**config.mk**
```make
export PLATFORM = ihp-sg13g2
export DESIGN_NAME = serial_word_receiver_flat
export DESIGN_NICKNAME = d
export VERILOG_FILES = /design/src/rtl/serial_rx_pkg.sv /design/src/rtl/serial_word_receiver_if.sv /design/src/rtl/sipo_shift_core.sv /design/src/rtl/serial_word_receiver.sv /design/src/flat_wrapper.sv
export SDC_FILE = /design/constraint.sdc
export NUM_CORES = 1
export LEC_CHECK = 0
export BUFFER_PORTS_ARGS = -buffer_cell sg13g2_buf_4
export CORE_ASPECT_RATIO = 0.8
export CORE_MARGIN = 30
export CORE_UTILIZATION = 25
export CTS_CLUSTER_DIAMETER = 100
export CTS_CLUSTER_SIZE = 5
export DETAILED_ROUTE_END_ITERATION = 10
export HOLD_SLACK_MARGIN = 0.1
export PLACE_DENSITY = 0.46
export SKIP_CTS_REPAIR_TIMING = 1
export SLEW_MARGIN = 20
export SYNTH_ARGS = -nofsm -noshare
export SYNTH_HDL_FRONTEND = slang
export SYNTH_SLANG_ARGS = --single-unit
```
**constraint.sdc**
```tcl
create_clock -name clock -period 0.8 [get_ports clock]
set_input_delay 0.04 -clock clock [delete_from_list [all_inputs] [get_ports clock]]
set_output_delay 0.04 -clock clock [all_outputs]
set_load 0.02 [all_outputs]
```
**src/rtl/serial_rx_pkg.sv**
```systemverilog
// Shared types and constants for the serial word receiver.
// Bit-order encoding matches the dir input pin.
package serial_rx_pkg;

  typedef enum logic {
    IDLE  = 1'b0,
    SHIFT = 1'b1
  } rx_state_e;

  localparam logic DIR_MSB_FIRST = 1'b0;
  localparam logic DIR_LSB_FIRST = 1'b1;

endpackage

```
**src/rtl/serial_word_receiver_if.sv**
```systemverilog
// Serial-in / parallel-out bundle; master drives serial bits and ready, slave returns the word.
// Parallel side is valid/ready: q is held stable while valid is high and ready is low.
interface serial_word_receiver_if #(
  parameter int N = 8
);
  logic         dir;
  logic         start;
  logic         bit_en;
  logic         s_in;
  logic         ready;
  logic [N-1:0] q;
  logic         valid;
  logic         busy;
  logic         overrun;

  modport master (
    output dir, start, bit_en, s_in, ready,
    input  q, valid, busy, overrun
  );

  modport slave (
    input  dir, start, bit_en, s_in, ready,
    output q, valid, busy, overrun
  );
endinterface

```
**src/rtl/sipo_shift_core.sv**
```systemverilog
// N-bit serial-in shift register; dir selects left (bit enters LSB) or right (bit enters MSB) shift.
// sh_shifted is the value the register takes on an enabled edge, so a caller can capture the final word in the same cycle.
module sipo_shift_core
  import serial_rx_pkg::*;
#(
  parameter int N = 8
) (
  input  logic         clock,
  input  logic         reset,
  input  logic         clr,
  input  logic         en,
  input  logic         dir,
  input  logic         s_in,
  output logic [N-1:0] sh_shifted
);

  logic [N-1:0] sh_q;
  logic [N-1:0] sh_d;

  always_comb begin
    if (dir == DIR_LSB_FIRST) begin
      sh_shifted = {s_in, sh_q[N-1:1]};
    end else begin
      sh_shifted = {sh_q[N-2:0], s_in};
    end
  end

  always_comb begin
    sh_d = sh_q;
    if (clr) begin
      sh_d = '0;
    end else if (en) begin
      sh_d = sh_shifted;
    end
  end

  always_ff @(posedge clock) begin
    if (reset) begin
      sh_q <= '0;
    end else begin
      sh_q <= sh_d;
    end
  end

endmodule

```
**src/rtl/serial_word_receiver.sv**
```systemverilog
// Frames N serial bits after a start strobe into a word on a valid/ready port; q/valid update on the final bit's edge.
// A word completing while the previous one is still unconsumed is dropped and sets the sticky overrun flag.
module serial_word_receiver
  import serial_rx_pkg::*;
#(
  parameter int N = 8
) (
  input  logic                   clock,
  input  logic                   reset,
  serial_word_receiver_if.slave  rx
);

  localparam int              CNT_W    = (N > 2) ? $clog2(N) : 1;
  localparam logic [CNT_W-1:0] CNT_LAST = CNT_W'(N - 1);

  rx_state_e        state_q, state_d;
  logic [CNT_W-1:0] cnt_q, cnt_d;
  logic             dir_q, dir_d;
  logic [N-1:0]     word_q, word_d;
  logic             valid_q, valid_d;
  logic             busy_q, busy_d;
  logic             overrun_q, overrun_d;

  logic             sh_clr;
  logic             sh_en;
  logic [N-1:0]     sh_shifted;

  sipo_shift_core #(
    .N (N)
  ) u_shift (
    .clock      (clock),
    .reset      (reset),
    .clr        (sh_clr),
    .en         (sh_en),
    .dir        (dir_q),
    .s_in       (rx.s_in),
    .sh_shifted (sh_shifted)
  );

  always_comb begin
    state_d   = state_q;
    cnt_d     = cnt_q;
    dir_d     = dir_q;
    word_d    = word_q;
    valid_d   = valid_q;
    overrun_d = overrun_q;
    sh_clr    = 1'b0;
    sh_en     = 1'b0;

    if (valid_q && rx.ready) begin
      valid_d = 1'b0;
    end

    unique case (state_q)
      IDLE: begin
        if (rx.start) begin
          state_d = SHIFT;
          cnt_d   = '0;
          dir_d   = rx.dir;
          sh_clr  = 1'b1;
        end
      end
      SHIFT: begin
        // start outranks bit_en: a colliding bit belongs to the aborted word
        if (rx.start) begin
          cnt_d  = '0;
          dir_d  = rx.dir;
          sh_clr = 1'b1;
        end else if (rx.bit_en) begin
          sh_en = 1'b1;
          if (cnt_q == CNT_LAST) begin
            state_d = IDLE;
            cnt_d   = '0;
            if (!valid_q || rx.ready) begin
              word_d  = sh_shifted;
              valid_d = 1'b1;
            end else begin
              overrun_d = 1'b1;
            end
          end else begin
            cnt_d = cnt_q + CNT_W'(1);
          end
        end
      end
      default: state_d = IDLE;
    endcase

    busy_d = (state_d == SHIFT);
  end

  always_ff @(posedge clock) begin
    if (reset) begin
      state_q   <= IDLE;
      cnt_q     <= '0;
      dir_q     <= DIR_MSB_FIRST;
      word_q    <= '0;
      valid_q   <= 1'b0;
      busy_q    <= 1'b0;
      overrun_q <= 1'b0;
    end else begin
      state_q   <= state_d;
      cnt_q     <= cnt_d;
      dir_q     <= dir_d;
      word_q    <= word_d;
      valid_q   <= valid_d;
      busy_q    <= busy_d;
      overrun_q <= overrun_d;
    end
  end

  assign rx.q       = word_q;
  assign rx.valid   = valid_q;
  assign rx.busy    = busy_q;
  assign rx.overrun = overrun_q;

endmodule
```
**src/flat_wrapper.sv**
```systemverilog
// flat-port wrapper written by rule: the top's interface ports become plain ports
module serial_word_receiver_flat import serial_rx_pkg::*;
#(
  parameter int N = 8
)
  (clock, reset, rx_dir, rx_start, rx_bit_en, rx_s_in, rx_ready, rx_q, rx_valid, rx_busy, rx_overrun);
  serial_word_receiver_if #(.N(N)) rx_i ();
  input  logic clock;
  input  logic reset;
  input wire logic [$bits(rx_i.dir)-1:0] rx_dir;
  input wire logic [$bits(rx_i.start)-1:0] rx_start;
  input wire logic [$bits(rx_i.bit_en)-1:0] rx_bit_en;
  input wire logic [$bits(rx_i.s_in)-1:0] rx_s_in;
  input wire logic [$bits(rx_i.ready)-1:0] rx_ready;
  output wire logic [$bits(rx_i.q)-1:0] rx_q;
  output wire logic [$bits(rx_i.valid)-1:0] rx_valid;
  output wire logic [$bits(rx_i.busy)-1:0] rx_busy;
  output wire logic [$bits(rx_i.overrun)-1:0] rx_overrun;
  assign rx_i.dir = rx_dir;
  assign rx_i.start = rx_start;
  assign rx_i.bit_en = rx_bit_en;
  assign rx_i.s_in = rx_s_in;
  assign rx_i.ready = rx_ready;
  assign rx_q = rx_i.q;
  assign rx_valid = rx_i.valid;
  assign rx_busy = rx_i.busy;
  assign rx_overrun = rx_i.overrun;
  serial_word_receiver #(.N(N)) u_core (.clock(clock), .reset(reset), .rx(rx_i));
endmodule
```
==> results of run 1 <==
-- Yosys cell counts --
library cell	n	area, µm²
nand2_1	2	14.5
tiehi	1	7.26
nor2b_1	23	209
nand2b_1	2	18.1
buf_1	3	21.8
nand4_1	2	21.8
o21ai_1	1	9.07
a21oi_1	6	54.4
or3_1	2	25.4
buf_4	1	14.5
nand3_1	2	18.1
nor3_1	8	72.6
nand3b_1	1	12.7
xor2_1	3	43.5
buf_2	2	18.1
or2_1	1	9.07
inv_1	1	5.44
nor2_1	12	87.1
mux2_1	16	290
dfrbpq_1	23	1130
-- metrics by stage --
step | hold slack (ns) | util | setup TNS (ns) | total power [mW]
6_report | 0.00300 | 0.347 | -0.119 | 2.26
5_1_grt | -0.00519 | 0.347 | -0.998 | 2.35
2_1_floorplan | 0.135 | - | -0.490 | 1.67
3_5_place_dp | 0.208 | 0.323 | -0.0840 | 1.73
4_1_cts | -0.00398 | 0.335 | -0.296 | 2.27
3_3_place_gp | 0.207 | 0.323 | -0.328 | 1.73
-- where the power goes --
group	internal (mW)	switching, mW	total (mW)
registers	1.57	0.00602	1.58
clock network	0.263	0.269	0.532
logic	0.0776	0.0713	0.149
total	1.91	0.346	2.26
-- cell type report --
| class | instances | share of cell area |
|---|---|---|
| clock inverters | 1 | 0.00195 |
| tie cells | 23 | 0.0599 |
| multi-input cells | 81 | 0.327 |
| inverters | 1 | 0.00195 |
| repair buffers | 36 | 0.173 |
| flip-flops and latches | 23 | 0.405 |
| clock buffers | 7 | 0.0312 |
-- state kept, by name, summed over array words and instances, names as in the netlist --
name / flops
u_core.cnt_q: 3
u_core.rx.valid: 1
u_core.dir_q: 1
u_core.u_shift.sh_q: 8
u_core.rx.q: 8
u_core.rx.overrun: 1
u_core.state_q: 1
-- per-layer routing --
metal / wire length, µm / global-route usage
Metal5: 0 / 0
Metal4: 39 / 0
Metal3: 1630 / 0.0381
Metal2: 2010 / 0.0583
-- final timing paths --
path	to	slack [ns]
worst max-delay path	u_core.rx.q[2]	-0.02
worst min register to register	u_core.rx.overrun	0.31
worst min-delay path	u_core.rx.overrun	0.003
worst max register to register	u_core.rx.q[2]	-0.02
-- critical path: stages, from the launching register on --
cell and delay (ns):
dfrbpq_2 0.19, nand3b_1 0.11, or3_1 0.17, buf_8 0.10, mux2_1 0.13
-- logic make-up after synthesis --
family | Yosys count | synth area share
and+or+nand+nor | 55 | 0.235
muxes | 16 | 0.140
other | 1 | 0.00349
xor gates and xnor gates | 3 | 0.0209
DFF | 23 | 0.542
buffers and inverters | 7 | 0.0288
AOI/OAI and AO/OA | 7 | 0.0305
==> results.toml, run 1 <==
[outcome]
outcome = "complete, but fails checks"
violations = "setup timing"

[power]
ir_worst_vdd_v = 0.00354
power_density_nw_per_um2 = 809
cellLeakagePower_nw = 343

[clocking]
cts-htree-levels = 2
cts_tree = "done"
root_buffer = "buf_4"
clockBufferDepth = 2
cts_made_buffers = 5
cts_sinks = 23
cts.clk_slew.worst_paths_ns = 0.05
clkLatencyLatePin_ns = 0.20

[sta]
tightest_slew_ns = 0.135
layout_min_cycle_time_ns = 0.821
fmax_mhz = 1220
hold_viol = 0
grt_setup_unrepaired = "yes"
slew_headroom = 0.946
min_period_over_period = 1.03
finalSetupViolations = 10
final.setup.worst_slack_ns = -0.0207
finalMaxSlewViolations = 0
fanout_violations = 0
fin_skew_ns = 0.00568

[critical_path]
critPathMaxFanout = 8
setup.worst_path.class = "reg2reg"
crit_start = "u_core.state_q"
r2r_start = "u_core.state_q"
critPathCaptureType = "flip-flop"
crit_arrival_ns = 0.90
r2r_cells = 4
startpoint_type = "flip-flop"
required_ns = 0.87

[detailed_routing]
totalWireLength_mm = 3.69
wl_per_cell_um = 21.4
route.detailed.drc = 0
firstDrtPassIters = 4
num_vias = 856
dr.first_iter.drc_count = 19
final_antenna_net_count = 0
via_per_inst = 4.98

[synth]
synth_cells = 112
yosysWarnings = 1
synthDistinctLibCells = 20
netlist_area_um2 = 2080
ys_seq_area_frac = 0.542
syn_avg_cell_area_um2 = 18.6
ys_seq_elements = 23

[die]
fp-row-count = 21
die_w_um = 162
tap_cells = 0
start_util = 0.259
die_h_um = 142
die_area_um2 = 22900
io_pins = 18
core_area_um2 = 8040

[finish]
drive_gt1_frac = 0.221
mostFrequentLayoutCells = "23 x nor2b_1, 23 x buf_4, 23 x tiehi"
layout.nets = 178
fin_cells = 172
fin_area_um2 = 2790
antennaDiodeCount = 0
fill_cells = 523
area_growth_pct = 34.0
multi_input_area_um2 = 913
register_area_um2 = 1130

[worst_hold_path]
holdCritPathClass = "in2reg"
whs_path_depth = 2
min_from = "reset"

[global_route]
grt_first_pass_wirelength_mm = 5.70
grt-ovfl-total = 0
grt_max_degree = 9
grt_use_total = 0.0235
grt_pass1_vias = 921
grt_antenna_before_repair = 0

[placed_design]
dp.cells = 162
dp_slack_ns = -0.0187
numPortBuffers = 17
place.gp.congestion = 0.477
dpl_cell_area_um2 = 2600
hpwl_mm = 2.92

[job]
drv_cap = 0
Power figures use the tool's default switching activity.
==> run 2, diff against run 1 <==
CELL_PAD_IN_SITES_DETAIL_PLACEMENT = 1   (was unset)
CELL_PAD_IN_SITES_GLOBAL_PLACEMENT = 2   (was unset)
HOLD_SLACK_MARGIN = 0.06   (was 0.1)
PLACE_DENSITY = 0.61   (was 0.46)
==> results.toml, run 2 (synthesis gave the netlist of run 1 again) <==
[worst_hold_path]
whs_path_depth = 3
holdCritPathClass = "in2reg"
min_from = "rx_start"
min_to = "u_core.dir_q"

[critical_path]
setup.worst_path.class = "reg2reg"
rrSetupSlack_ns = -0.04
regToRegEndpoint = "u_core.rx.q[6]"
crit_start = "u_core.cnt_q[2]"
cp.buffers_inverters = 1
crit_family = "simple AND/OR/NAND/NOR gates"
cpPeakStageDelay_ns = 0.19
required_ns = 0.88
r2r_cells = 4
cpMaxStageDelayCell = "dfrbpq_1"
path_cells = "nand3_1, or3_1, buf_8, mux2_1"
r2r_start = "u_core.cnt_q[2]"
startpoint_type = "flip-flop"
crit_arrival_ns = 0.91
critPathCaptureType = "flip-flop"
critPathMaxFanout = 8

[global_route]
grt_use_total = 0.0241
grt_max_degree = 9
grt_first_pass_wirelength_mm = 6.06
grt_pass1_vias = 990
grt_antenna_before_repair = 0
grt-ovfl-total = 0

[die]
die_h_um = 142
io_pins = 18
core_area_um2 = 8040
die_area_um2 = 22900
tap_cells = 0
start_util = 0.259
die_w_um = 162
fp-row-count = 21

[clocking]
cts.clk_slew.worst_paths_ns = 0.04
clockBufferDepth = 2
clkLatencyLatePin_ns = 0.19
cts_made_buffers = 5
cts_sinks = 23
root_buffer = "buf_4"
cts_tree = "done"
cts-htree-levels = 2

[placed_design]
place.gp.congestion = 0.479
numPortBuffers = 17
dp.cells = 163
dpl_cell_area_um2 = 2610
dp_slack_ns = -0.0339
hpwl_mm = 3.18

[sta]
grt_setup_unrepaired = "yes"
fin_skew_ns = 0.00295
layout_min_cycle_time_ns = 0.839
tightest_slew_ns = 0.172
fanout_violations = 0
finalMaxSlewViolations = 0
fin_hold_ws_ns = 0.0774
finalSetupViolations = 8
min_period_over_period = 1.05
slew_headroom = 0.932
hold_viol = 0
final.setup.worst_slack_ns = -0.0390
fmax_mhz = 1190

[detailed_routing]
route.detailed.drc = 0
via_per_inst = 5.05
firstDrtPassIters = 4
totalWireLength_mm = 4.00
num_vias = 883
wl_per_cell_um = 22.8
dr.first_iter.drc_count = 18
final_antenna_net_count = 0

[power]
totalPowerFinal_mw = 2.25
ir_worst_vdd_v = 0.00276
cellLeakagePower_nw = 326
power_density_nw_per_um2 = 804

[job]
drv_cap = 0

[finish]
antennaDiodeCount = 0
fin_cells = 175
area_growth_pct = 34.5
layout.nets = 181
drive_gt1_frac = 0.194
fin_area_um2 = 2800
mostFrequentLayoutCells = "23 x buf_4, 23 x tiehi, 22 x nor2b_1, 22 x dfrbpq_1, 16 x mux2_1"

[outcome]
outcome = "complete, but fails checks"
violations = "setup timing"
==> run 2: tightest hold or removal path, delay by kind of cell <==
kind | cells | cell delay (ns)
compound gates | 1 | 0.06
buf+inv | 1 | 0.07
simple gates | 1 | 0.07
==> run 2: layout make-up <==
cell class | count | area [µm²]
clock buffers | 7 | 87.1
clock inverters | 1 | 5.44
fillers | 580 | 5240
inverters | 1 | 5.44
multi-input cells | 81 | 907
flip-flops and latches | 23 | 1130
tie cells | 23 | 167
repair buffers | 39 | 495
==> run 2: per-layer routing <==
layer | up-vias | wire length (µm) | track usage
Metal1 | 493 | - | -
Metal2 | 388 | 2250 | 0.0603
Metal3 | 2 | 1720 | 0.0386
Metal4 | 0 | 16 | 0
Metal5 | - | 0 | 0
==> run 2: power breakdown <==
part | total [mW] | switching, mW | internal (mW)
sequential | 1.58 | 0.00664 | 1.57
clock | 0.521 | 0.259 | 0.262
combinational | 0.150 | 0.0727 | 0.0776
total | 2.25 | 0.338 | 1.91
==> run 2: through the flow <==
step                setup TNS (ns)  utilization
floorplan                   -0.490            -
global placement            -0.166        0.325
detailed placement          -0.236        0.325
CTS                         -0.390        0.337
global route                -0.606        0.348
finish                      -0.285        0.348
==> run 2: how the worst max path moves through the flow <==
stage / to / slack (ns) / cells after the start
after floorplan: u_core.rx.q[0] / -0.06 / 4
after global placement: u_core.rx.q[6] / -0.03 / 4
after detailed placement: u_core.rx.q[1] / -0.03 / 4
after CTS: u_core.rx.q[6] / -0.05 / 4
after global routing: u_core.rx.q[6] / -0.06 / 4
final: u_core.rx.q[6] / -0.04 / 4
==> run 3, diff against run 2 <==
ABC_AREA = 1   (was unset)
PLACE_DENSITY = 0.64   (was 0.61)
==> results.toml, run 3 <==
[die]
die_w_um = 162
core_area_um2 = 8040
start_util = 0.257
io_pins = 18
fp-row-count = 21
die_area_um2 = 22800
tap_cells = 0
die_h_um = 141

[outcome]
outcome = "complete, but fails checks"
violations = "setup timing"

[finish]
postLayoutCoreUtil = 0.351
fin_cells = 206
drive_gt1_frac = 0.189
area_growth_pct = 36.4
fill_cells = 611
register_area_um2 = 1130
fin_area_um2 = 2820
mostFrequentLayoutCells = "26 x buf_4, 23 x tiehi, 22 x dfrbpq_1"
antennaDiodeCount = 0
multi_input_area_um2 = 797
layout.nets = 212
final_common_cell = "buf_4"

[sta]
finalMaxSlewViolations = 0
fin_skew_ns = 0.00467
slew_headroom = 0.930
finalSetupViolations = 11
fin_hold_ws_ns = 0.0801
layout_min_cycle_time_ns = 0.870
grt_setup_unrepaired = "yes"
min_period_over_period = 1.09
fmax_mhz = 1150
hold_viol = 0
final.setup.worst_slack_ns = -0.0699
tightest_slew_ns = 0.176
fanout_violations = 0

[placed_design]
dpl_cell_area_um2 = 2650
numPortBuffers = 17
hpwl_mm = 3.49
place.gp.congestion = 0.487
dp.cells = 194

[synth]
synth_area_leaders = "dfrbpq_1 55%, o21ai_1 8.3%, nand2_1 6.7%"
netlist_area_um2 = 2070
yosysTopAreaCell = "dfrbpq_1"
synthDistinctLibCells = 17
ys_seq_elements = 23
ys.flop_type = "dfrbpq_1"
yosysTopAreaCellShare = 0.545
post_synth_most_frequent_cells = "23 x dfrbpq_1, 19 x nand2_1, 19 x o21ai_1, 15 x a21oi_1, 13 x inv_1"
yosysWarnings = 1
synth_cells = 135
post-synth-top-count-cell = "dfrbpq_1"
syn_avg_cell_area_um2 = 15.3
ys_seq_area_frac = 0.545

[critical_path]
setup.worst_path.class = "reg2reg"
critPathCaptureType = "flip-flop"
cpMaxStageDelayCell = "dfrbpq_2"
crit_family = "simple AND/OR/NAND/NOR gates"
cpPeakStageDelay_ns = 0.19
cp.buffers_inverters = 0
required_ns = 0.87
startpoint_type = "flip-flop"
critPathMaxFanout = 8
crit_arrival_ns = 0.94
path_cells = "nand3_1, nor2_2, nand2_2, nand2b_1, nor2b_2"

[clocking]
cts.clk_slew.worst_paths_ns = 0.05
root_buffer = "buf_4"
clkLatencyLatePin_ns = 0.19
cts_tree = "done"
clockBufferDepth = 2
cts-htree-levels = 2
cts_sinks = 23
cts_made_buffers = 5

[global_route]
grt_pass1_vias = 1116
grt_antenna_before_repair = 0
grt_use_total = 0.0269
grt_max_degree = 9
grt-ovfl-total = 0
grt_first_pass_wirelength_mm = 6.80

[power]
totalPowerFinal_mw = 2.25
power_density_nw_per_um2 = 798
ir_worst_vdd_v = 0.00693
cellLeakagePower_nw = 320

[detailed_routing]
wl_per_cell_um = 20.9
via_per_inst = 4.87
totalWireLength_mm = 4.30
dr.first_iter.drc_count = 27
route.detailed.drc = 0
num_vias = 1004
final_antenna_net_count = 0
firstDrtPassIters = 4

[worst_hold_path]
holdCritPathClass = "in2reg"

[job]
drv_cap = 0
[run 3: cell count changes after synthesis, moves of 8 or more]
cell      before  now
o21ai_1        1   19
nand2_1        2   19
mux2_1        16    0
nor2b_1       23   10
inv_1          1   13
a21oi_1        6   15
nand3_1        2   11
nand2b_1       2   10
nor2_1        12    4
nor3_1         8    0
[run 3: worst reg2reg max path, stage by stage (launching register included)]
cell      delay [ns]
dfrbpq_2        0.19
nand3_1         0.12
nor2_2          0.12
nand2_2         0.15
nand2b_1        0.08
nor2b_2         0.10
[run 3: final timing paths]
| kind | startpoint | endpoint | slack [ns] | cells after the start |
|---|---|---|---|---|
| setup reg to reg | u_core.state_q | u_core.rx.q[7] | -0.07 | 5 |
| hold reg to reg | u_core.rx.overrun | u_core.rx.overrun | 0.32 | 2 |
| hold / removal | reset | u_core.cnt_q[0] | 0.08 | 4 |
| setup / recovery | u_core.state_q | u_core.rx.q[7] | -0.07 | 5 |
[run 3: area by class of cell]
type,count,area share
timing repair buffer,46,0.192
sequential,23,0.400
clock inverter,1,0.00193
clock buffer,7,0.0309
inverter,15,0.0328
multi-input combinational,91,0.282
tie,23,0.0592
[run 3: metrics by stage]
step,worst slack (ns),TNS (ns)
global route,-0.154,-1.76
global placement,-0.0873,-0.624
finish,-0.0699,-0.572
floorplan,0.00673,0
detailed placement,-0.0925,-0.682
CTS,-0.119,-0.959
[run 3: logic make-up (layout without fill, tap and decap cells)]
kind of cell	after synthesis	in the layout	synth area share
AO/OA/AOI/OAI	34	34	0.149
buffers and inverters	20	69	0.0694
flip-flops	23	23	0.545
other	1	23	0.00351
AND/OR/NAND/NOR	57	57	0.233
[run 3: per-layer routing]
layer	GRT usage	vias to the layer above	wire (µm)
Metal5	0	-	0
Metal4	0	0	0
Metal3	0.0436	0	1850
Metal2	0.0667	431	2450
Metal1	-	573	-
[run 3: power by group]
| part | switching (mW) | total (mW) | internal, mW |
|---|---|---|---|
| clock | 0.255 | 0.517 | 0.262 |
| sequential | 0.00751 | 1.58 | 1.57 |
| combinational | 0.0866 | 0.155 | 0.0682 |
| total | 0.349 | 2.25 | 1.90 |
